The PDK used here is IHP SG13G2 with a modified .lib file: the timing, capacitance and power values were changed, while the .lef, .gds and wire RC files are unchanged. All results below are for the modified .lib, and differ from what the original PDK gives.

--- src/rtl/mc_run_pkg.sv ---
// Shared types and constants for the multicycle-core run controller.
package mc_run_pkg;

  typedef enum logic [1:0] {
    ST_IDLE = 2'd0,
    ST_HOLD = 2'd1,
    ST_RUN  = 2'd2,
    ST_DONE = 2'd3
  } run_state_e;

  localparam int unsigned MODE_MATCH  = 0;
  localparam int unsigned MODE_STABLE = 1;

endpackage

--- src/rtl/mc_stable_detect.sv ---
// Tracks how many consecutive samples of ans repeated the previous one;
// stable_c flags the sample that completes the required run of repeats.
module mc_stable_detect #(
  parameter int unsigned DATA_W        = 8,
  parameter int unsigned STABLE_CYCLES = 4
) (
  input  logic              ph1,
  input  logic              reset,
  input  logic              en,
  input  logic              clear,
  input  logic [DATA_W-1:0] ans,
  output logic              stable_c
);

  localparam int unsigned SC_W = $clog2(STABLE_CYCLES + 1);

  logic [DATA_W-1:0] prev_q;
  logic [SC_W-1:0]   cnt_q;
  logic [SC_W-1:0]   cnt_d;

  // clear wins so the first sample after entry never counts against stale prev_q
  always_comb begin : p_cnt_next
    cnt_d = cnt_q;
    if (clear) begin
      cnt_d = '0;
    end else if (en) begin
      if (ans != prev_q) begin
        cnt_d = '0;
      end else if (cnt_q != SC_W'(STABLE_CYCLES)) begin
        cnt_d = cnt_q + SC_W'(1);
      end
    end
  end

  assign stable_c = en && (cnt_d == SC_W'(STABLE_CYCLES));

  always_ff @(posedge ph1 or negedge reset) begin : p_regs
    if (!reset) begin
      prev_q <= '0;
      cnt_q  <= '0;
    end else begin
      cnt_q <= cnt_d;
      if (en) begin
        prev_q <= ans;
      end
    end
  end

endmodule

--- src/rtl/mc_run_ctrl.sv ---
// Run controller for the multicycle MIPS core: sequences core reset, watches
// ans for completion or timeout, and reports pass/fail, cycle count and answer.
module mc_run_ctrl
  import mc_run_pkg::*;
#(
  parameter int unsigned DATA_W        = 8,
  parameter int unsigned CNT_W         = 16,
  parameter int unsigned HOLD_CYCLES   = 2,
  parameter int unsigned TIMEOUT       = 1000,
  parameter int unsigned MODE          = 0,
  parameter int unsigned STABLE_CYCLES = 4
) (
  input  logic              ph1,
  input  logic              reset,
  input  logic              start,
  input  logic [DATA_W-1:0] expected,
  input  logic [DATA_W-1:0] ans,
  output logic              core_reset,
  output logic              running,
  output logic              done,
  output logic              pass,
  output logic              timed_out,
  output logic [CNT_W-1:0]  cycles,
  output logic [DATA_W-1:0] ans_final
);

  localparam int unsigned HOLD_W = (HOLD_CYCLES > 1) ? $clog2(HOLD_CYCLES) : 1;

  if (HOLD_CYCLES < 1) begin : g_bad_hold
    $error("mc_run_ctrl: HOLD_CYCLES must be >= 1");
  end
  if ((TIMEOUT < 1) || (64'(TIMEOUT) >= (64'd1 << CNT_W))) begin : g_bad_timeout
    $error("mc_run_ctrl: TIMEOUT must be in 1..2^CNT_W-1");
  end
  if (STABLE_CYCLES < 1) begin : g_bad_stable
    $error("mc_run_ctrl: STABLE_CYCLES must be >= 1");
  end
  if ((MODE != MODE_MATCH) && (MODE != MODE_STABLE)) begin : g_bad_mode
    $error("mc_run_ctrl: MODE must be 0 (MATCH) or 1 (STABLE)");
  end

  run_state_e        state_q, state_d;
  logic [HOLD_W-1:0] hold_q, hold_d;
  logic [CNT_W-1:0]  cycles_q, cycles_d, cyc_inc;
  logic [DATA_W-1:0] ansf_q, ansf_d;
  logic              core_reset_q, core_reset_d;
  logic              running_q, running_d;
  logic              done_q, done_d;
  logic              pass_q, pass_d;
  logic              to_q, to_d;
  logic              det_en_c, det_clear_c, stable_c, complete_c;

  // cycles_q is still zero on the first RUN edge, when prev_ans holds nothing useful
  assign det_en_c    = (state_q == ST_RUN);
  assign det_clear_c = (state_q != ST_RUN) || (cycles_q == '0);

  mc_stable_detect #(
    .DATA_W        (DATA_W),
    .STABLE_CYCLES (STABLE_CYCLES)
  ) u_stable (
    .ph1      (ph1),
    .reset    (reset),
    .en       (det_en_c),
    .clear    (det_clear_c),
    .ans      (ans),
    .stable_c (stable_c)
  );

  assign complete_c = (MODE == MODE_STABLE) ? stable_c : (ans == expected);
  assign cyc_inc    = cycles_q + CNT_W'(1);

  always_comb begin : p_next
    state_d   = state_q;
    hold_d    = hold_q;
    cycles_d  = cycles_q;
    done_d    = done_q;
    pass_d    = pass_q;
    to_d      = to_q;
    ansf_d    = ansf_q;
    unique case (state_q)
      ST_IDLE, ST_DONE: begin
        if (start) begin
          state_d  = ST_HOLD;
          hold_d   = '0;
          cycles_d = '0;
          done_d   = 1'b0;
          pass_d   = 1'b0;
          to_d     = 1'b0;
        end
      end
      ST_HOLD: begin
        if (hold_q == HOLD_W'(HOLD_CYCLES - 1)) begin
          state_d = ST_RUN;
          hold_d  = '0;
        end else begin
          hold_d = hold_q + HOLD_W'(1);
        end
      end
      ST_RUN: begin
        cycles_d = cyc_inc;
        // completion takes priority over a coincident timeout
        if (complete_c) begin
          state_d = ST_DONE;
          done_d  = 1'b1;
          pass_d  = (ans == expected);
          ansf_d  = ans;
        end else if (cyc_inc == CNT_W'(TIMEOUT)) begin
          state_d = ST_DONE;
          done_d  = 1'b1;
          pass_d  = 1'b0;
          to_d    = 1'b1;
          ansf_d  = ans;
        end
      end
      default: state_d = ST_IDLE;
    endcase
    core_reset_d = (state_d == ST_IDLE) || (state_d == ST_HOLD);
    running_d    = (state_d == ST_HOLD) || (state_d == ST_RUN);
  end

  always_ff @(posedge ph1 or negedge reset) begin : p_regs
    if (!reset) begin
      state_q      <= ST_IDLE;
      hold_q       <= '0;
      cycles_q     <= '0;
      ansf_q       <= '0;
      core_reset_q <= 1'b1;
      running_q    <= 1'b0;
      done_q       <= 1'b0;
      pass_q       <= 1'b0;
      to_q         <= 1'b0;
    end else begin
      state_q      <= state_d;
      hold_q       <= hold_d;
      cycles_q     <= cycles_d;
      ansf_q       <= ansf_d;
      core_reset_q <= core_reset_d;
      running_q    <= running_d;
      done_q       <= done_d;
      pass_q       <= pass_d;
      to_q         <= to_d;
    end
  end

  assign core_reset = core_reset_q;
  assign running    = running_q;
  assign done       = done_q;
  assign pass       = pass_q;
  assign timed_out  = to_q;
  assign cycles     = cycles_q;
  assign ans_final  = ansf_q;

endmodule

--- config.mk ---
export PLATFORM = ihp-sg13g2
export DESIGN_NAME = mc_run_ctrl
export DESIGN_NICKNAME = d
export VERILOG_FILES = /design/src/rtl/mc_run_pkg.sv /design/src/rtl/mc_stable_detect.sv /design/src/rtl/mc_run_ctrl.sv
export SDC_FILE = /design/constraint.sdc
export NUM_CORES = 1
export LEC_CHECK = 0
export ABC_AREA = 0
export BUFFER_PORTS_ARGS = -buffer_cell sg13g2_buf_2
export CORE_UTILIZATION = 30
export DETAILED_ROUTE_END_ITERATION = 16
export GPL_TIMING_DRIVEN = 0
export LIB_FILES = /design/modified/sg13g2_stdcell_typ_1p20V_25C.lib
export PLACE_DENSITY_LB_ADDON = 0.1
export SYNTH_ARGS = -nofsm -noshare
export SYNTH_HDL_FRONTEND = slang
export SYNTH_HIERARCHICAL = 1
export SYNTH_SLANG_ARGS = --single-unit
--- constraint.sdc ---
create_clock -name ph1 -period 2.4 [get_ports ph1]
set_input_delay 0.24 -clock ph1 [delete_from_list [all_inputs] [get_ports ph1]]
set_output_delay 0.24 -clock ph1 [all_outputs]
set_load 0.1 [all_outputs]
--- ihp-sg13g2_excerpts/config.mk ---
# Excerpt of ihp-sg13g2/config.mk
# A value set with ?= is a default, which the design's own settings replace.
export DONT_USE_CELLS += \
sg13g2_lgcp_1 \
sg13g2_sighold \
sg13g2_slgcp_1 \
sg13g2_dfrbp_2
export IO_PLACER_V ?= Metal2
export IO_PLACER_H ?= Metal3
export CORE_MARGIN ?= 17.5
export PLACE_DENSITY ?= 0.65
export MIN_ROUTING_LAYER    ?= Metal2
export MAX_ROUTING_LAYER    ?= Metal5
--- ihp-sg13g2_excerpts/tech.lef ---
# Excerpt of ihp-sg13g2/lef/sg13g2_tech.lef
LAYER Metal1
  TYPE ROUTING ;
  DIRECTION HORIZONTAL ;
  PITCH 0.42 ;
  WIDTH 0.16 ;
END Metal1
LAYER Metal2
  TYPE ROUTING ;
  DIRECTION VERTICAL ;
  PITCH 0.48 ;
  WIDTH 0.20 ;
END Metal2
LAYER Metal3
  TYPE ROUTING ;
  DIRECTION HORIZONTAL ;
  PITCH 0.42 ;
  WIDTH 0.20 ;
END Metal3
LAYER Metal4
  TYPE ROUTING ;
  DIRECTION VERTICAL ;
  PITCH 0.48 ;
  WIDTH 0.20 ;
END Metal4
LAYER Metal5
  TYPE ROUTING ;
  DIRECTION HORIZONTAL ;
  PITCH 0.42 ;
  WIDTH 0.20 ;
END Metal5
# Excerpt of ihp-sg13g2/lef/sg13g2_stdcell.lef
SITE CoreSite
  CLASS CORE ;
  SIZE 0.48 BY 3.78 ;
END CoreSite
--- ihp-sg13g2_excerpts/setRC.tcl ---
# Excerpt of ihp-sg13g2/setRC.tcl
# kohm/um and pF/um, for estimates until the routed wires are extracted.
set_layer_rc -layer Metal2 -resistance 2.53519E-03 -capacitance 1.69121E-04
set_layer_rc -layer Metal3 -resistance 1.54329E-03 -capacitance 1.82832E-04
set_layer_rc -layer Metal4 -resistance 6.31424E-04 -capacitance 1.66454E-04
set_layer_rc -layer Metal5 -resistance 6.84051E-04 -capacitance 8.57431E-05
set_wire_rc -signal -resistance 2.07259E-03 -capacitance 1.73072E-04
set_wire_rc -clock -resistance 2.48603E-03 -capacitance 1.44812E-04
--- ihp-sg13g2_excerpts/modified/cells.lib ---
/* modified .lib: these are not the original PDK's values */
/* An excerpt, not the whole library; the values are the modified ones that the flow read. Cells:
   for some kinds of gate, the type with the most instances after synthesis of the first run. It
   also covers part of the worst setup path after layout of the first run. Delay tables are given
   for some arcs of that path, cut to the rows and columns near its slews and loads. Of an arc's
   conditions, only those that set its delay on the path are kept. Further tables are examples, with
   their first few index points only. Other cells, attributes and tables are omitted. */
/* /design/modified/sg13g2_stdcell_typ_1p20V_25C.lib (modified) */
library (sg13g2_stdcell_typ_1p20V_25C) {
  delay_model : table_lookup;
  capacitive_load_unit (1,pf);
  leakage_power_unit : "1pW";
  time_unit : "1ns";
  voltage_unit : "1V";
  nom_voltage : 1.2;
  power_lut_template (POWER_7x7ds1) {
    variable_1 : input_transition_time;
    variable_2 : total_output_net_capacitance;
  }
  lu_table_template (TIMING_DELAY_7x7ds1) {
    variable_1 : input_net_transition;
    variable_2 : total_output_net_capacitance;
  }
  power_lut_template (passive_POWER_7x1ds1) {
    variable_1 : input_transition_time;
  }
  cell (sg13g2_a21oi_1) {
    area : 9.072;
    cell_leakage_power : 43.5013;
    pin (Y) {
      direction : "output";
      function : "!((A1*A2)+B1)";
      max_capacitance : 0.3;
    }
    pin (A1) {
      direction : "input";
      capacitance : 0.00280295;
    }
    pin (A2) {
      direction : "input";
      capacitance : 0.00283603;
    }
    pin (B1) {
      direction : "input";
      capacitance : 0.00267681;
    }
  }
  cell (sg13g2_a22oi_1) {
    area : 10.8486;
    pin (Y) {
      direction : "output";
      function : "!((A1*A2)+(B1*B2))";
      max_capacitance : 0.3;
      timing () {
        related_pin : "B1";
        timing_sense : negative_unate;
        timing_type : combinational;
        when : "(A1 * !A2)";
        cell_rise (TIMING_DELAY_7x7ds1) {
          index_1 ("0.0186, 0.0966");
          index_2 ("0.001, 0.0234, 0.039");
          values ( \
            "0.0678445, 0.225249, 0.332588", \
            "0.104236, 0.26802, 0.375691" \
          );
        }
      }
    }
    pin (A1) {
      direction : "input";
      capacitance : 0.00288636;
    }
    pin (A2) {
      direction : "input";
      capacitance : 0.00287899;
    }
    pin (B1) {
      direction : "input";
      capacitance : 0.00282522;
    }
    pin (B2) {
      direction : "input";
      capacitance : 0.00280431;
    }
  }
  cell (sg13g2_and3_1) {
    area : 12.7008;
    cell_leakage_power : 52.7983;
    pin (X) {
      direction : "output";
      function : "(A*B*C)";
      max_capacitance : 0.3;
      timing () {
        related_pin : "A";
        timing_sense : positive_unate;
        timing_type : combinational;
        cell_rise (TIMING_DELAY_7x7ds1) {
          index_1 ("0.0186, 0.0966, 0.174");
          index_2 ("0.001, 0.0234");
          values ( \
            "0.0997894, 0.183714", \
            "0.135087, 0.219578", \
            "0.160782, 0.246977" \
          );
        }
      }
    }
    pin (A) {
      direction : "input";
      capacitance : 0.00187643;
    }
    pin (B) {
      direction : "input";
      capacitance : 0.00186066;
    }
    pin (C) {
      direction : "input";
      capacitance : 0.00186664;
    }
  }
  cell (sg13g2_buf_1) {
    area : 7.2576;
    cell_leakage_power : 80.5314;
    pin (X) {
      direction : "output";
      function : "A";
      max_capacitance : 0.3;
      timing () {
        related_pin : "A";
        timing_sense : positive_unate;
        timing_type : combinational;
        cell_rise (TIMING_DELAY_7x7ds1) {
          index_1 ("0.0186, 0.0966, 0.174");
          index_2 ("0.039, 0.0648");
          values ( \
            "0.128702, 0.186963", \
            "0.156229, 0.214399", \
            "0.173618, 0.231886" \
          );
        }
        cell_fall (TIMING_DELAY_7x7ds1) {
          index_1 ("0.0186, 0.0966, 0.174");
          index_2 ("0.001, 0.0234, 0.039");
          values ( \
            "0.0426856, 0.0873917, 0.115647", \
            "0.0692399, 0.11513, 0.143439", \
            "0.085391, 0.132406, 0.160803" \
          );
        }
      }
    }
    pin (A) {
      direction : "input";
      capacitance : 0.00194652;
    }
  }
  cell (sg13g2_dfrbpq_1) {
    area : 48.9888;
    cell_leakage_power : 285.889;
    pin (Q) {
      direction : "output";
      function : "IQ";
      max_capacitance : 0.3;
      timing () {
        related_pin : "CLK";
        timing_sense : non_unate;
        timing_type : rising_edge;
        cell_rise (TIMING_DELAY_7x7ds1) {
          index_1 ("0.0186, 0.0966, 0.174");
          index_2 ("0.0234, 0.039, 0.0648");
          values ( \
            "0.206047, 0.246331, 0.31317", \
            "0.241523, 0.281915, 0.348421", \
            "0.265283, 0.305664, 0.37216" \
          );
        }
      }
    }
    pin (CLK) {
      direction : "input";
      capacitance : 0.00224344;
      internal_power () {
        rise_power (passive_POWER_7x1ds1) {
          index_1 ("0.0186, 0.0966");
          values ( \
            "0.0111573, 0.0107671" \
          );
        }
      }
    }
    pin (D) {
      direction : "input";
      capacitance : 0.00114989;
    }
    pin (RESET_B) {
      direction : "input";
      capacitance : 0.00412019;
    }
    ff (IQ,IQN) {
      clear : "RESET_B'";
      clocked_on : "CLK";
      next_state : "D";
    }
  }
  cell (sg13g2_inv_1) {
    area : 5.4432;
    cell_leakage_power : 34.6518;
    pin (Y) {
      direction : "output";
      function : "!(A)";
      max_capacitance : 0.3;
      timing () {
        related_pin : "A";
        timing_sense : negative_unate;
        timing_type : combinational;
        cell_rise (TIMING_DELAY_7x7ds1) {
          index_1 ("0.0186, 0.0966");
          index_2 ("0.001, 0.0234, 0.039");
          values ( \
            "0.0154235, 0.0636727, 0.0961028", \
            "0.0298751, 0.0955342, 0.129256" \
          );
        }
      }
    }
    pin (A) {
      direction : "input";
      capacitance : 0.00246601;
    }
  }
  cell (sg13g2_mux2_1) {
    area : 18.144;
    cell_leakage_power : 96.0722;
    pin (X) {
      direction : "output";
      function : "(!S*A0)+(S*A1)";
      max_capacitance : 0.3;
      internal_power () {
        related_pin : "S";
        rise_power (POWER_7x7ds1) {
          index_1 ("0.0186, 0.0966, 0.174");
          index_2 ("0.001, 0.0234, 0.039");
          values ( \
            "0.00980291, 0.010214, 0.0102437", \
            "0.00970426, 0.0100945, 0.0101575", \
            "0.00967057, 0.00998431, 0.0100508" \
          );
        }
      }
    }
    pin (A0) {
      direction : "input";
      capacitance : 0.00297519;
    }
    pin (A1) {
      direction : "input";
      capacitance : 0.00308653;
    }
    pin (S) {
      direction : "input";
      capacitance : 0.00540383;
    }
  }
  cell (sg13g2_mux2_2) {
    area : 19.9584;
    pin (X) {
      direction : "output";
      function : "(!S*A0)+(S*A1)";
      max_capacitance : 0.6;
      timing () {
        related_pin : "S";
        timing_sense : negative_unate;
        timing_type : combinational;
        when : "(A0 * !A1)";
        cell_fall (TIMING_DELAY_7x7ds1) {
          index_1 ("0.0966, 0.174, 0.3294");
          index_2 ("0.001, 0.0468");
          values ( \
            "0.170119, 0.239503", \
            "0.188869, 0.258083", \
            "0.215834, 0.285009" \
          );
        }
      }
    }
    pin (A0) {
      direction : "input";
      capacitance : 0.00296613;
    }
    pin (A1) {
      direction : "input";
      capacitance : 0.00307654;
    }
    pin (S) {
      direction : "input";
      capacitance : 0.00539513;
    }
  }
  cell (sg13g2_nand2_1) {
    area : 7.2576;
    cell_leakage_power : 49.5598;
    pin (Y) {
      direction : "output";
      function : "!(A*B)";
      max_capacitance : 0.3;
    }
    pin (A) {
      direction : "input";
      capacitance : 0.00227988;
    }
    pin (B) {
      direction : "input";
      capacitance : 0.00235271;
    }
  }
  cell (sg13g2_nand4_1) {
    area : 10.8864;
    pin (Y) {
      direction : "output";
      function : "!(A*B*C*D)";
      max_capacitance : 0.3;
      timing () {
        related_pin : "B";
        timing_sense : negative_unate;
        timing_type : combinational;
        cell_fall (TIMING_DELAY_7x7ds1) {
          index_1 ("0.0186, 0.0966, 0.174, 0.3294");
          index_2 ("0.001, 0.0234, 0.039");
          values ( \
            "0.0605397, 0.211818, 0.315802", \
            "0.0825388, 0.239041, 0.343535", \
            "0.0982056, 0.264856, 0.370118", \
            "0.120843, 0.311804, 0.42146" \
          );
        }
      }
    }
    pin (A) {
      direction : "input";
      capacitance : 0.00226811;
    }
    pin (B) {
      direction : "input";
      capacitance : 0.00237817;
    }
    pin (C) {
      direction : "input";
      capacitance : 0.00239297;
    }
    pin (D) {
      direction : "input";
      capacitance : 0.00236948;
    }
  }
  cell (sg13g2_nor3_1) {
    area : 9.072;
    cell_leakage_power : 40.8862;
    pin (Y) {
      direction : "output";
      function : "!(A+B+C)";
      max_capacitance : 0.3;
    }
    pin (A) {
      direction : "input";
      capacitance : 0.00310131;
    }
    pin (B) {
      direction : "input";
      capacitance : 0.00311293;
    }
    pin (C) {
      direction : "input";
      capacitance : 0.00298572;
    }
  }
  cell (sg13g2_nor4_2) {
    area : 21.7728;
    pin (Y) {
      direction : "output";
      function : "!(A+B+C+D)";
      max_capacitance : 0.6;
      timing () {
        related_pin : "B";
        timing_sense : negative_unate;
        timing_type : combinational;
        cell_rise (TIMING_DELAY_7x7ds1) {
          index_1 ("0.0186, 0.0966");
          index_2 ("0.001, 0.0468");
          values ( \
            "0.0936338, 0.335464", \
            "0.115959, 0.358959" \
          );
        }
      }
    }
    pin (A) {
      direction : "input";
      capacitance : 0.00593165;
    }
    pin (B) {
      direction : "input";
      capacitance : 0.00588867;
    }
    pin (C) {
      direction : "input";
      capacitance : 0.00584222;
    }
    pin (D) {
      direction : "input";
      capacitance : 0.00569999;
    }
  }
  cell (sg13g2_o21ai_1) {
    area : 9.072;
    cell_leakage_power : 86.1152;
    pin (Y) {
      direction : "output";
      function : "!((A1+A2)*B1)";
      max_capacitance : 0.3;
      timing () {
        related_pin : "A1";
        timing_sense : negative_unate;
        timing_type : combinational;
        cell_rise (TIMING_DELAY_7x7ds1) {
          index_1 ("0.0186, 0.0966");
          index_2 ("0.001, 0.0234, 0.039");
          values ( \
            "0.051468, 0.172193, 0.254858", \
            "0.0734182, 0.197145, 0.280027" \
          );
        }
      }
      internal_power () {
        related_pin : "B1";
        rise_power (POWER_7x7ds1) {
          index_1 ("0.0186, 0.0966, 0.174");
          index_2 ("0.001, 0.0234, 0.039");
          values ( \
            "0.00188149, 0.00245205, 0.00244358", \
            "0.0017111, 0.00218983, 0.00223313", \
            "0.00187584, 0.00202912, 0.00218061" \
          );
        }
      }
    }
    pin (A1) {
      direction : "input";
      capacitance : 0.00337155;
    }
    pin (A2) {
      direction : "input";
      capacitance : 0.0033406;
    }
    pin (B1) {
      direction : "input";
      capacitance : 0.00320963;
    }
  }
  cell (sg13g2_or4_1) {
    area : 14.5152;
    cell_leakage_power : 96.805;
    pin (X) {
      direction : "output";
      function : "(A+B+C+D)";
      max_capacitance : 0.3;
      timing () {
        related_pin : "A";
        timing_sense : positive_unate;
        timing_type : combinational;
        cell_rise (TIMING_DELAY_7x7ds1) {
          index_1 ("0.0186, 0.0966, 0.174");
          index_2 ("0.001, 0.0234, 0.039");
          values ( \
            "0.0574175, 0.116612, 0.15417", \
            "0.0940355, 0.1531, 0.19067", \
            "0.119339, 0.179454, 0.216887" \
          );
        }
      }
    }
    pin (A) {
      direction : "input";
      capacitance : 0.00207028;
    }
    pin (B) {
      direction : "input";
      capacitance : 0.00199772;
    }
    pin (C) {
      direction : "input";
      capacitance : 0.00197151;
    }
    pin (D) {
      direction : "input";
      capacitance : 0.00190583;
    }
  }
  cell (sg13g2_xor2_1) {
    area : 14.5152;
    cell_leakage_power : 83.1677;
    pin (X) {
      direction : "output";
      function : "(A^B)";
      max_capacitance : 0.3;
      timing () {
        related_pin : "A";
        timing_sense : non_unate;
        timing_type : combinational;
        cell_rise (TIMING_DELAY_7x7ds1) {
          index_1 ("0.0186, 0.0966");
          index_2 ("0.001, 0.0234");
          values ( \
            "0.0810422, 0.26312", \
            "0.120529, 0.308798" \
          );
        }
      }
    }
    pin (A) {
      direction : "input";
      capacitance : 0.00419405;
    }
    pin (B) {
      direction : "input";
      capacitance : 0.003749;
    }
  }
}
Results with the modified .lib:
# --- Word level (Yosys, flattened, before mapping) ---
# Index checks and enable logic that the tools add are counted.
word_totals:
  word_cells: 55
  output_inout_bits: 29
  register_bits: 32
  input_bits: 19
op_classes:
  muxes: 20
  add_sub_neg: 2
  n_reduce_logical: 13
  n_eq_ne: 11
ops:
  columns: ["op", "count"]
  rows:
  - ["16-bit case mux with 2 select lines", 1]
  - ["16-bit by 1-bit adder with 16-bit output, second input constant", 1]
  - ["16-bit by 10-bit == test with 1-bit output, second input constant", 1]
  - ["16-bit 2-to-1 mux", 1]
  - ["8-bit 2-to-1 mux", 2]
  - ["8-bit == test", 1]
  - ["2-bit 2-to-1 mux", 4]
  - ["1-bit case mux with 2 select lines", 4]
  - ["1-bit 2-to-1 mux", 7]
  - ["2-bit == test, second input constant", 3]
  - ["2-bit case mux with 3 select lines", 1]
  - ["2-bit AND reduction", 3]
  - ["2-bit nonzero test", 3]
  - ["2-bit by 1-bit == test with 1-bit output, second input constant", 2]
  - ["2-bit zero test", 2]
  - ["2-bit != test, second input constant", 2]
  - ["4-bit AND reduction", 1]
  - ["3-bit by 1-bit != test with 1-bit output, second input constant", 1]
  - ["3-bit AND reduction", 1]
  - ["1-bit logical OR", 2]
  - ["2-bit by 1-bit != test with 1-bit output, second input constant", 1]
  - ["2-bit OR reduction", 1]
  - ["1-bit adder, second input constant", 1]

# --- Depth between registers and ports, before layout ---
# Gate-level depths: netlist of the first run.
depth:
  ltp_word: 7
  ltp_mapped: 8
  mapped_depth_nobuf: 5

# --- Worst setup path after synthesis of the first run ---
# Ideal clock, no wire load.
synth_timing:
  path_kind: "register to register"
  from: "register cycles_q[6], in the netlist cycles[6]"
  to: "register ansf_q[0], in the netlist ans_final[0]"
  slack_ns: 0.823
  period_less_slack_ns: 1.577
  path_stages_with_launch: 7
  t_required_ns: 2.285
  setup_ns: 0.115
  t_arrival_ns: 1.462
  n_path_buf: 1
  path_cell_list: "dfrbpq_1 nand4_1 nor4_2 mux2_2 a22oi_1 buf_4 mux2_1"
synth_between:
  elab_chain_cells: 4
synth_lines:
  columns: ["element", "line", "text"]
  rows:
  - ["start: declaration", "mc_run_ctrl.sv:44", "logic [CNT_W-1:0] cycles_q, cycles_d, cyc_inc;"]
  - ["start signal: assignment", "mc_run_ctrl.sv:135", "cycles_q <= cycles_d;"]
  - ["16-bit by 1-bit adder with 16-bit output", "mc_run_ctrl.sv:70", "assign cyc_inc = cycles_q + CNT_W'(1);"]
  - ["16-bit by 10-bit == test with 1-bit output", "mc_run_ctrl.sv:107", "end else if (cyc_inc == CNT_W'(TIMEOUT)) begin"]
  - ["2-bit nonzero test (no source line)", null, null]
  - ["2-bit AND reduction (no source line)", null, null]
  - ["end signal: assignment", "mc_run_ctrl.sv:136", "ansf_q <= ansf_d;"]
  - ["end: declaration", "mc_run_ctrl.sv:45", "logic [DATA_W-1:0] ansf_q, ansf_d;"]
# Every way passes these cells.
# A chain may end at the register's enable or synchronous reset.

# --- Worst setup path after layout of the first run ---
layout_timing:
  from: "register cycles_q[1], in the netlist cycles[1]"
  to: "register ansf_q[3], in the netlist ans_final[3]"
# Same word-level chain as after synthesis.

# --- Cells and area after synthesis of the first run, for the excerpt's cell types ---
synth_cell_usage:
  columns: ["cell_type", "count", "area_um2"]
  rows:
  - ["dfrbpq_1", 32, 1567.6]
  - ["o21ai_1", 29, 263.1]
  - ["nand2_1", 12, 87.1]
  - ["a21oi_1", 11, 99.8]
  - ["xor2_1", 9, 130.6]
  - ["nor3_1", 9, 81.6]
  - ["mux2_1", 8, 145.2]
  - ["inv_1", 6, 32.7]
  - ["buf_1", 5, 36.3]
  - ["and3_1", 3, 38.1]
  - ["nand4_1", 3, 32.7]
  - ["a22oi_1", 3, 32.5]
  - ["nor4_2", 1, 21.8]
  - ["mux2_2", 1, 20.0]
  - ["or4_1", 1, 14.5]
  - ["other types (13)", 40, 397.4]
  - ["all cells", 173, 3000.9]

# --- Cell delays on the worst setup path of the routed design of the first run ---
# Loads are pin plus wire capacitance. Wire resistance can move a delay away from a plain table lookup.
layout_path_start:
  path_kind: "register to register"
  launch_clock_arrival_ns: 0.1633
layout_path_arcs:
  columns: ["cell_type", "arc", "edges", "input_wire_delay_ns", "input_slew_ns", "output_load_pF", "arc_delay_ns"]
  rows:
  - ["dfrbpq_1", "CLK -> Q", "rise -> rise", 0.0000, 0.0283, 0.0276, 0.2209]
  - ["nand4_1", "B -> Y", "rise -> fall", 0.0004, 0.1093, 0.0054, 0.1164]
  - ["buf_2", "A -> X", "fall -> fall", 0.0000, 0.0897, 0.0059, 0.0817]
  - ["buf_1", "A -> X", "fall -> fall", 0.0000, 0.0201, 0.0347, 0.1081]
  - ["nor4_2", "B -> Y", "fall -> rise", 0.0004, 0.0913, 0.0270, 0.2522]
  - ["mux2_2", "S -> X", "rise -> fall", 0.0005, 0.2588, 0.0101, 0.2173]
  - ["a22oi_1", "B1 -> Y", "fall -> rise", 0.0001, 0.0406, 0.0042, 0.1012]
  - ["buf_4", "A -> X", "rise -> rise", 0.0000, 0.0919, 0.0109, 0.0957]
  - ["buf_1", "A -> X", "rise -> rise", 0.0001, 0.0252, 0.0574, 0.1719]
  - ["mux2_1", "S -> X", "rise -> fall", 0.0014, 0.1928, 0.0030, 0.1784]
layout_path_end:
  t_arrival_ns: 1.7102
  t_required_ns: 2.4546
  slack_ns: 0.7443

Results with the modified .lib:
==> results of run 1 <==
## worst paths after layout
path / endpoint / cells after the start / startpoint / slack (ps)
max in group asynchronous: timed_out$_DFFE_PN0P_ / 4 / reset / 1620
setup reg to reg: ans_final[3]$_DFFE_PN0P_ / 9 / cycles[1]$_DFFE_PN0P_ / 740
hold reg to reg: hold_q$_DFFE_PN0P_ / 1 / hold_q$_DFFE_PN0P_ / 250
hold / removal: ans_final[2]$_DFFE_PN0P_ / 2 / ans[2] / 250
min in group asynchronous: state_q[0]$_DFF_PN0_ / 2 / reset / 370
setup / recovery: ans_final[3]$_DFFE_PN0P_ / 9 / cycles[1]$_DFFE_PN0P_ / 740
## through the flow
stage | util | power (mW) | hold WS, ps | cell area, um^2
after floorplan | - | 1.14 | 234 | 3000
after detailed placement | 0.360 | 1.27 | 249 | 3510
after global placement | 0.351 | 1.25 | 248 | 3430
after global routing | 0.373 | 1.59 | 224 | 3650
final | 0.373 | 1.51 | 245 | 3650
after CTS | 0.373 | 1.53 | 236 | 3650
## layout make-up
type / instances / area (um^2) / share of cell area
clock buffers: 9 / 131 / 0.0358
flip-flops and latches: 32 / 1570 / 0.430
inverters: 6 / 32.7 / 0.00896
repair buffers: 59 / 513 / 0.141
plain buffers: 7 / 59.9 / 0.0164
multi-input cells: 128 / 1340 / 0.368
## flip-flops by register name, summed over array words and instances (netlist names)
name / count
ans_final: 8
core_reset: 1
cycles: 16
done: 1
hold_q: 1
pass: 1
running: 1
state_q: 2
timed_out: 1
## placed cells by master, fill, tap and decap left out, drive strengths merged, types with 2 or more instances in the layout
cell type,netlist,routed
xor2,9,9
nand2b,5,5
a21oi,11,11
and2,2,2
o21ai,29,29
a21o,8,8
nor4,4,4
nor3,9,9
nand4,3,3
and3,3,3
mux2,9,9
a22oi,3,3
inv,6,6
buf,7,75
nor2,10,10
nand3,6,6
nand2,12,12
dfrbpq,32,32
## worst reg2reg max path: stages, from the launching register on
cell and delay (ps):
sg13g2_dfrbpq_1 220, sg13g2_nand4_1 120, sg13g2_buf_2 80, sg13g2_buf_1 110, sg13g2_nor4_2 250, sg13g2_mux2_2 220, sg13g2_a22oi_1 100, sg13g2_buf_4 100
sg13g2_buf_1 170, sg13g2_mux2_1 180
## logic make-up (layout without fill, tap and decap cells)
| family | Yosys count | count (layout) |
|---|---|---|
| DFF | 32 | 32 |
| buffers and inverters | 13 | 81 |
| AOI/OAI and AO/OA | 52 | 52 |
| muxes | 9 | 9 |
| xor gates and xnor gates | 9 | 9 |
| and+or+nand+nor | 58 | 58 |
## routing by layer
layer	global-route usage	vias to the layer above
Metal4	0	0
Metal5	0	-
Metal2	0.111	651
Metal1	-	782
Metal3	0.0879	15
## report_power, final
group | internal (mW) | total [mW] | switching [mW]
Combinational | 0.109 | 0.406 | 0.297
Sequential | 0.822 | 0.851 | 0.0290
Clock | 0.145 | 0.256 | 0.110
Total | 1.08 | 1.51 | 0.437
==> impl_metrics.json, run 1 <==
{
  "critPathSlowestCell": "sg13g2_nor4_2",
  "grt_start_max_net_pins": 9,
  "insertedDiodeCount": 0,
  "metal3RoutedLength_um": 2970,
  "ys_ff_latch": 32,
  "final.setup_skew_ps": 3.17,
  "floorplan.initialDensity": 0.307,
  "synth_simple_gate_area_share": 0.178,
  "netlist_top_cells_area": "sg13g2_dfrbpq_1 52%, sg13g2_o21ai_1 8.8%, sg13g2_mux2_1 4.8%",
  "post_synth.cell_area_avg_um2": 17.3,
  "final-hold-violation-count": 0,
  "crit_family": "buffers and inverters",
  "metal4WireLength_um": 48,
  "cts-htree-levels": 3,
  "post_drt_wl_per_cell_um": 26.1,
  "gp_congestion": 0.470,
  "clock_tree.root_cell": "sg13g2_buf_4",
  "drive_above_1_share": 0.253,
  "library_cell_occupying_the_most_area_in_the_post_synthesis_netlist": "sg13g2_dfrbpq_1",
  "final.setup.tns_ps": 0,
  "post-synth-top-area-fraction": 0.522,
  "io_pins": 48,
  "post_synth_xor_area_fraction": 0.0435,
  "cts_tree": "done",
  "synth-seq-area-share": 0.522,
  "fill_cells": 629,
  "totalWireLength_um": 6300,
  "achievable-frequency_mhz": 604,
  "dr_total_vias": 1448,
  "num-nets-final": 262,
  "initialDrtViolationCount": 47,
  "clock_sink_count": 32,
  "cts.clk_slew.worst_paths_ps": 30,
  "setup.worst_path.end_class": "register",
  "finalCriticalPeriod_ps": 1660,
  "yosys_most_used_dff": "sg13g2_dfrbpq_1",
  "grt_antenna_before_repair": 0,
  "layout_worst_path_cycle_share": 0.690,
  "post_synth_num_cell_types": 28,
  "detail-route-antenna-nets": 0,
  "cell_area_after_synthesis_um2": 3000,
  "max_cap_violations": 0,
  "via_density_per_instance": 6.01,
  "worst-setup-path-type": "reg -> reg",
  "std_cell_rows": 26,
  "max_fanout_violation_count": 0,
  "syn_to_final_growth_pct": 21.5,
  "detailedRoute.firstPassIterationCount": 4,
  "timing.critical_path.mode_cell": "sg13g2_buf_1",
  "crit_fanout": 8,
  "dp.final_hpwl_um": 4820,
  "crit_buf_inv": 4,
  "worstPathRequired_ps": 2450,
  "cellLeakagePower_nw": 154,
  "timing.critical_path.from_type": "register",
  "max_slew_margin": 0.897,
  "grt_use_total": 0.0492,
  "synth_comb_area_leader": "simple AND/OR/NAND/NOR gates",
  "cts-root-to-sink-buffers": 2,
  "critical_path.cell_chain": "nand4_1 > buf_2 > buf_1 > nor4_2 > mux2_2 > a22oi_1 > buf_4 > buf_1 > mux2_1",
  "vias_in_the_first_global_route": 1542,
  "cts_hold_buf": 0,
  "power.density_cell_area_nw_per_um2": 415,
  "rsz0062_at_grt": "no",
  "route.layer.metal2.wl_um": 3280,
  "top_layer_used": "Metal4",
  "tightestPinTransition_ps": 259,
  "synth.mux.area_fraction": 0.0550,
  "placement.io_buffers": 47,
  "final-setup-viol-count": 0,
  "die-height_um": 135,
  "globalRoute.totalOverflow": 0,
  "post_cts.repair.setup_buffers": 0,
  "status": "finished, final reports clean",
  "max_slew_vio_count": 0,
  "nWellTaps": 0,
  "die_extent_in_x_um": 135,
  "post_route_drc": 0,
  "worstSkewPairLatency_ps": 160,
  "synth_compound_gate_area_share": 0.170,
  "arrival_ps": 1710,
  "critical-path-max-stage-delay_ps": 250,
  "synth_fp_nets": 192,
  "ys.warnings.count": 3,
  "power.ir.vdd_worst_mv": 3.47,
  "cts_inserted_buffers": 9,
  "holdCritPathClass": "in -> reg",
  "post_synth_inst_count": 173,
  "dp_cells": 232,
  "post_synth_most_frequent_cells": "32 x sg13g2_dfrbpq_1, 29 x sg13g2_o21ai_1, 12 x sg13g2_nand2_1",
  "coreArea_um2": 9770,
  "preCtsSetupSlack_ps": 738,
  "design.die.area_um2": 18200,
  "yosysMostFrequentCell": "sg13g2_dfrbpq_1",
  "worst_slack_ps": 744,
  "cts_resized": 0,
  "instances_no_fill": 241,
  "grt_pass1_wl_um": 9710
}
Power figures use the tool's default switching activity.
==> run 2: changes to the inputs <==
- clock period: 2.4 -> 1.4 ns (I/O delays scaled with it)
Results with the modified .lib:
==> impl_metrics.json, run 2 (synthesis gave the netlist of run 1 again) <==
{
  "post_route_drc": 0,
  "post_drt_wl_per_cell_um": 26.2,
  "num-nets-final": 270,
  "std_cell_rows": 26,
  "cts-htree-levels": 3,
  "worstSkewPairLatency_ps": 170,
  "totalWireLength_um": 6670,
  "final-hold-violation-count": 0,
  "design.die.area_um2": 18200,
  "grt_use_total": 0.0528,
  "most_common_library_cell_in_the_layout_ignoring_fill_and_taps": "sg13g2_buf_2",
  "coreArea_um2": 9770,
  "r2r_path_start": "cycles[2]$_DFFE_PN0P_",
  "setup.worst_path.start": "cycles[2]$_DFFE_PN0P_",
  "nWellTaps": 0,
  "final-setup-viol-count": 0,
  "worstSetupEndpoint": "ans_final[4]$_DFFE_PN0P_",
  "fill_cells": 656,
  "cts-root-to-sink-buffers": 2,
  "worst-setup-path-type": "reg -> reg",
  "worst_r2r_endpoint": "ans_final[4]$_DFFE_PN0P_",
  "grt_start_max_net_pins": 9,
  "dr_total_vias": 1466,
  "metal4WireLength_um": 63,
  "layout.cells.most_common_list": "50 x sg13g2_buf_2, 29 x sg13g2_o21ai_1, 28 x sg13g2_buf_1",
  "holdCritPathClass": "in -> reg",
  "grt_antenna_before_repair": 0,
  "fin_util": 0.387,
  "grt_pass1_wl_um": 10100,
  "globalRoute.totalOverflow": 0,
  "ff_latch_area_um2": 1590,
  "initialDrtViolationCount": 79,
  "die_extent_in_x_um": 135,
  "io_pins": 48,
  "r2r_slack_ps": 60,
  "largest_register_ff_count": 16,
  "setup.worst_path.end_class": "register",
  "rr_worst_depth": 9,
  "die-height_um": 135,
  "multi_input_area_um2": 1340,
  "final.setup.tns_ps": 0,
  "timing.critical_path.from_type": "register",
  "layout_worst_path_cycle_share": 0.955,
  "clock_tree.root_cell": "sg13g2_buf_4",
  "tightestPinTransition_ps": 220,
  "detail-route-antenna-nets": 0,
  "cts_tree": "done",
  "max_cap_violations": 0,
  "hold-worst-slack_ps": 136,
  "power.density_cell_area_nw_per_um2": 711,
  "arrival_ps": 1400,
  "preCtsSetupSlack_ps": -247,
  "drive_above_1_share": 0.302,
  "finalCriticalPeriod_ps": 1340,
  "achievable-frequency_mhz": 748,
  "insertedDiodeCount": 0,
  "cts_hold_buf": 0,
  "metal3RoutedLength_um": 2880,
  "detailedRoute.firstPassIterationCount": 4,
  "dp_cells": 232,
  "gp_congestion": 0.479,
  "final.setup_skew_ps": 3.94,
  "vias_in_the_first_global_route": 1501,
  "dp.final_hpwl_um": 4940,
  "status": "finished, final reports clean",
  "max_slew_margin": 0.912,
  "floorplan.initialDensity": 0.307,
  "instances_no_fill": 255,
  "max_slew_vio_count": 0,
  "clock_sink_count": 32,
  "cts_inserted_buffers": 9,
  "cellLeakagePower_nw": 151,
  "crit_fanout": 8,
  "power.ir.vdd_worst_mv": 3.66,
  "max_fanout_violation_count": 0,
  "route.layer.metal2.wl_um": 3730,
  "via_density_per_instance": 5.75,
  "placement.io_buffers": 47,
  "cts.clk_slew.worst_paths_ps": 30,
  "worst_slack_ps": 62.9,
  "worstPathRequired_ps": 1470,
  "syn_to_final_growth_pct": 26.0
}
-- run 2: cell count changes in the layout (fill, tap and decap cells not counted), sizes merged --
cell | before | now
buf | 75 | 89
-- run 2: how the worst min path moves through the flow --
| stage | startpoint | endpoint | slack (ps) | cells past startpoint |
|---|---|---|---|---|
| after floorplan | reset | ans_final[0]$_DFFE_PN0P_ | 230 | 0 |
| after global placement | hold_q$_DFFE_PN0P_ | hold_q$_DFFE_PN0P_ | 250 | 1 |
| after detailed placement | hold_q$_DFFE_PN0P_ | hold_q$_DFFE_PN0P_ | 250 | 1 |
| after CTS | ans[2] | ans_final[2]$_DFFE_PN0P_ | 130 | 2 |
| after global routing | ans[2] | ans_final[2]$_DFFE_PN0P_ | 110 | 2 |
| final | ans[2] | ans_final[2]$_DFFE_PN0P_ | 140 | 2 |
-- run 2: power breakdown --
part / switching (mW) / internal, mW
registers: 0.0342 / 1.42
logic: 0.532 / 0.194
clock network: 0.212 / 0.300
total: 0.778 / 1.91
-- run 2: per-stage QoR --
step	power [mW]	instance area, um^2
after floorplan	1.96	3020
after global placement	2.15	3450
after detailed placement	2.18	3540
after CTS	2.71	3750
after global routing	2.83	3780
final	2.69	3780
-- run 2: metal layers --
metal	global-route usage	share of wire	up-vias
Metal1	-	-	804
Metal5	0	0	-
Metal3	0.0788	0.43	16
Metal2	0.140	0.56	646
Metal4	0	0.0094	0
-- run 2: critical path, stage by stage, from the launching register on --
cell	delay, ps
sg13g2_dfrbpq_2	190
sg13g2_nand4_1	110
sg13g2_buf_2	90
sg13g2_buf_2	90
sg13g2_nor4_2	120
sg13g2_mux2_2	200
sg13g2_a22oi_1	90
sg13g2_buf_4	100
sg13g2_buf_4	100
sg13g2_mux2_1	140
-- run 2: area by class of cell --
type	instances	share of cell area
clock buffers	15	0.0461
plain buffers	7	0.0158
multi-input cells	128	0.355
inverters	6	0.00864
repair buffers	67	0.154
flip-flops and latches	32	0.421
-- run 2: what timing repair did --
action                                  CTS  global route
cloned                                    0             0
endpoints found under the setup margin    9             8
endpoints found under the hold margin     0             0
pin swaps                                 1             2
setup buffers                             4             5
resized for setup                         3             0
==> run 3: changes to the inputs <==
- SETUP_SLACK_MARGIN: unset -> 0.5
- SLEW_MARGIN: unset -> 20
Results with the modified .lib:
==> impl_metrics.json, run 3 (synthesis gave the netlist of run 1 again) <==
{
  "status": "finished, final reports clean",
  "grt_use_total": 0.0566,
  "final.setup_skew_ps": 3.26,
  "cts_tree": "done",
  "setup.worst_path.end_class": "register",
  "cellLeakagePower_nw": 145,
  "initialDrtViolationCount": 87,
  "worst-setup-path-type": "reg -> reg",
  "rsz0062_at_grt": "yes",
  "max_fanout_violation_count": 0,
  "dr_total_vias": 1618,
  "achievable-frequency_mhz": 807,
  "grt_pass1_wl_um": 11000,
  "coreArea_um2": 9770,
  "rr_worst_depth": 9,
  "worst_slack_ps": 161,
  "cts-root-to-sink-buffers": 2,
  "final.setup.tns_ps": 0,
  "clock_tree.root_cell": "sg13g2_buf_4",
  "ff_latch_area_um2": 1590,
  "worstSkewPairLatency_ps": 170,
  "grt_start_max_net_pins": 9,
  "max_cap_violations": 0,
  "nWellTaps": 0,
  "grt_antenna_before_repair": 0,
  "die-height_um": 135,
  "instances_no_fill": 293,
  "crit_fanout": 8,
  "worst_hold_path.num_cells": 2,
  "io_pins": 48,
  "worstPathRequired_ps": 1460,
  "gp_congestion": 0.480,
  "hold-worst-slack_ps": 137,
  "vias_in_the_first_global_route": 1723,
  "die_extent_in_x_um": 135,
  "std_cell_rows": 26,
  "clock_sink_count": 32,
  "totalWireLength_um": 7100,
  "comb_power_share": 0.325,
  "num-nets-final": 308,
  "dp.final_hpwl_um": 4940,
  "final-hold-violation-count": 0,
  "p_seq_frac": 0.500,
  "via_density_per_instance": 5.52,
  "cts-htree-levels": 3,
  "timing.critical_path.from_type": "register",
  "layout.cells.most_common_list": "56 x sg13g2_buf_2, 49 x sg13g2_buf_1, 29 x sg13g2_o21ai_1",
  "power.density_cell_area_nw_per_um2": 673,
  "most_common_library_cell_in_the_layout_ignoring_fill_and_taps": "sg13g2_buf_2",
  "max_slew_margin": 0.922,
  "r2r_slack_ps": 160,
  "power_switching_uw": 818,
  "arrival_ps": 1300,
  "cts_hold_buf": 0,
  "detailedRoute.firstPassIterationCount": 4,
  "drive_above_1_share": 0.365,
  "syn_to_final_growth_pct": 44.0,
  "design.die.area_um2": 18200,
  "r2r_path_start": "cycles[1]$_DFFE_PN0P_",
  "globalRoute.totalOverflow": 0,
  "detail-route-antenna-nets": 0,
  "post-route-cell-area_um2": 4320,
  "floorplan.initialDensity": 0.307,
  "dp_cells": 232,
  "multi_input_area_um2": 1410,
  "final-setup-viol-count": 0,
  "holdPathEnd": "ans_final[7]$_DFFE_PN0P_",
  "holdCritStartpoint": "ans[7]",
  "layout_worst_path_cycle_share": 0.885,
  "switching_share": 0.281,
  "postPlaceCellArea_um2": 3550,
  "post_drt_wl_per_cell_um": 24.2,
  "clockPowerShare": 0.175,
  "post_route_drc": 0,
  "largest_register_ff_count": 16,
  "fill_cells": 621,
  "insertedDiodeCount": 0,
  "finalCriticalPeriod_ps": 1240,
  "tightestPinTransition_ps": 195,
  "cts.clk_slew.worst_paths_ps": 30,
  "intPower_mw": 2.09,
  "max_slew_vio_count": 0,
  "worst_r2r_endpoint": "ans_final[5]$_DFFE_PN0P_",
  "holdCritPathClass": "in -> reg",
  "cts_inserted_buffers": 9,
  "placement.io_buffers": 47,
  "preCtsSetupSlack_ps": -161,
  "power.ir.vdd_worst_mv": 6.87
}
==> run 3: cell types whose count changed in the layout (fill, tap and decap cells not counted), moves of 2 or more <==
cell,delta
sg13g2_nand2_1,-2
sg13g2_a21oi_1,-4
sg13g2_nand2_2,+2
sg13g2_buf_1,+21
sg13g2_nor3_1,-3
sg13g2_buf_4,+2
sg13g2_nor3_2,+3
sg13g2_buf_8,+8
sg13g2_a21oi_2,+4
sg13g2_buf_2,+6
==> run 3: worst max-delay path by stage <==
stage | startpoint | to | slack [ps] | cells after the start
detailed placement | cycles[9]$_DFFE_PN0P_ | ans_final[5]$_DFFE_PN0P_ | -160 | 7
floorplan | cycles[9]$_DFFE_PN0P_ | ans_final[0]$_DFFE_PN0P_ | 20 | 6
global placement | cycles[9]$_DFFE_PN0P_ | ans_final[4]$_DFFE_PN0P_ | 20 | 6
global route | cycles[1]$_DFFE_PN0P_ | cycles[15]$_DFFE_PN0P_ | 70 | 11
CTS | cycles[6]$_DFFE_PN0P_ | cycles[15]$_DFFE_PN0P_ | 180 | 10
finish | cycles[1]$_DFFE_PN0P_ | ans_final[5]$_DFFE_PN0P_ | 160 | 9
==> run 3: metal layers <==
layer   up-vias  wire length [um]  track usage
Metal1      882                 -            -
Metal2      721              3720        0.141
Metal3       15              3260       0.0909
Metal4        0               125            0
Metal5        -                 0            0
==> run 3: per-stage QoR <==
stage / util / power (mW)
6_report: 0.442 / 2.91
5_1_grt: 0.442 / 3.06
4_1_cts: 0.420 / 2.83
3_5_place_dp: 0.364 / 2.19
3_3_place_gp: 0.355 / 2.15
2_1_floorplan: - / 1.97
==> run 3: area by class of cell <==
type | instances | share of cell area
Clock buffer | 15 | 0.0403
Inverter | 6 | 0.00756
Multi-Input combinational cell | 128 | 0.326
Buffer | 7 | 0.0214
Timing Repair Buffer | 105 | 0.236
Sequential cell | 32 | 0.369
==> run 3: worst max-delay path, cell delays in order, from the launching register on <==
cell             delay [ps]
sg13g2_dfrbpq_2         180
sg13g2_nand4_1          100
sg13g2_buf_2             80
sg13g2_nor4_2           130
sg13g2_buf_1             80
sg13g2_mux2_2           150
sg13g2_a22oi_1           90
sg13g2_buf_4            110
sg13g2_buf_16            60
sg13g2_mux2_1           130
==> run 3: power groups by stage <==
| stage | logic, mW | registers (mW) | clock network, mW |
|---|---|---|---|
| final | 0.945 | 1.45 | 0.508 |
| after global placement | 0.676 | 1.48 | 0 |
| after detailed placement | 0.712 | 1.48 | 0 |
| after global routing | 1.02 | 1.46 | 0.577 |
| after floorplan | 0.304 | 1.66 | 0 |
| after CTS | 0.842 | 1.46 | 0.526 |
==> run 3: timing repair <==
item / 4_1_cts / 5_1_grt
setup buffers: 29 / 17
endpoints found under the hold margin: 0 / 0
pin swaps: 15 / 9
resized for setup: 29 / 19
setup endpoints to repair: 29 / 29
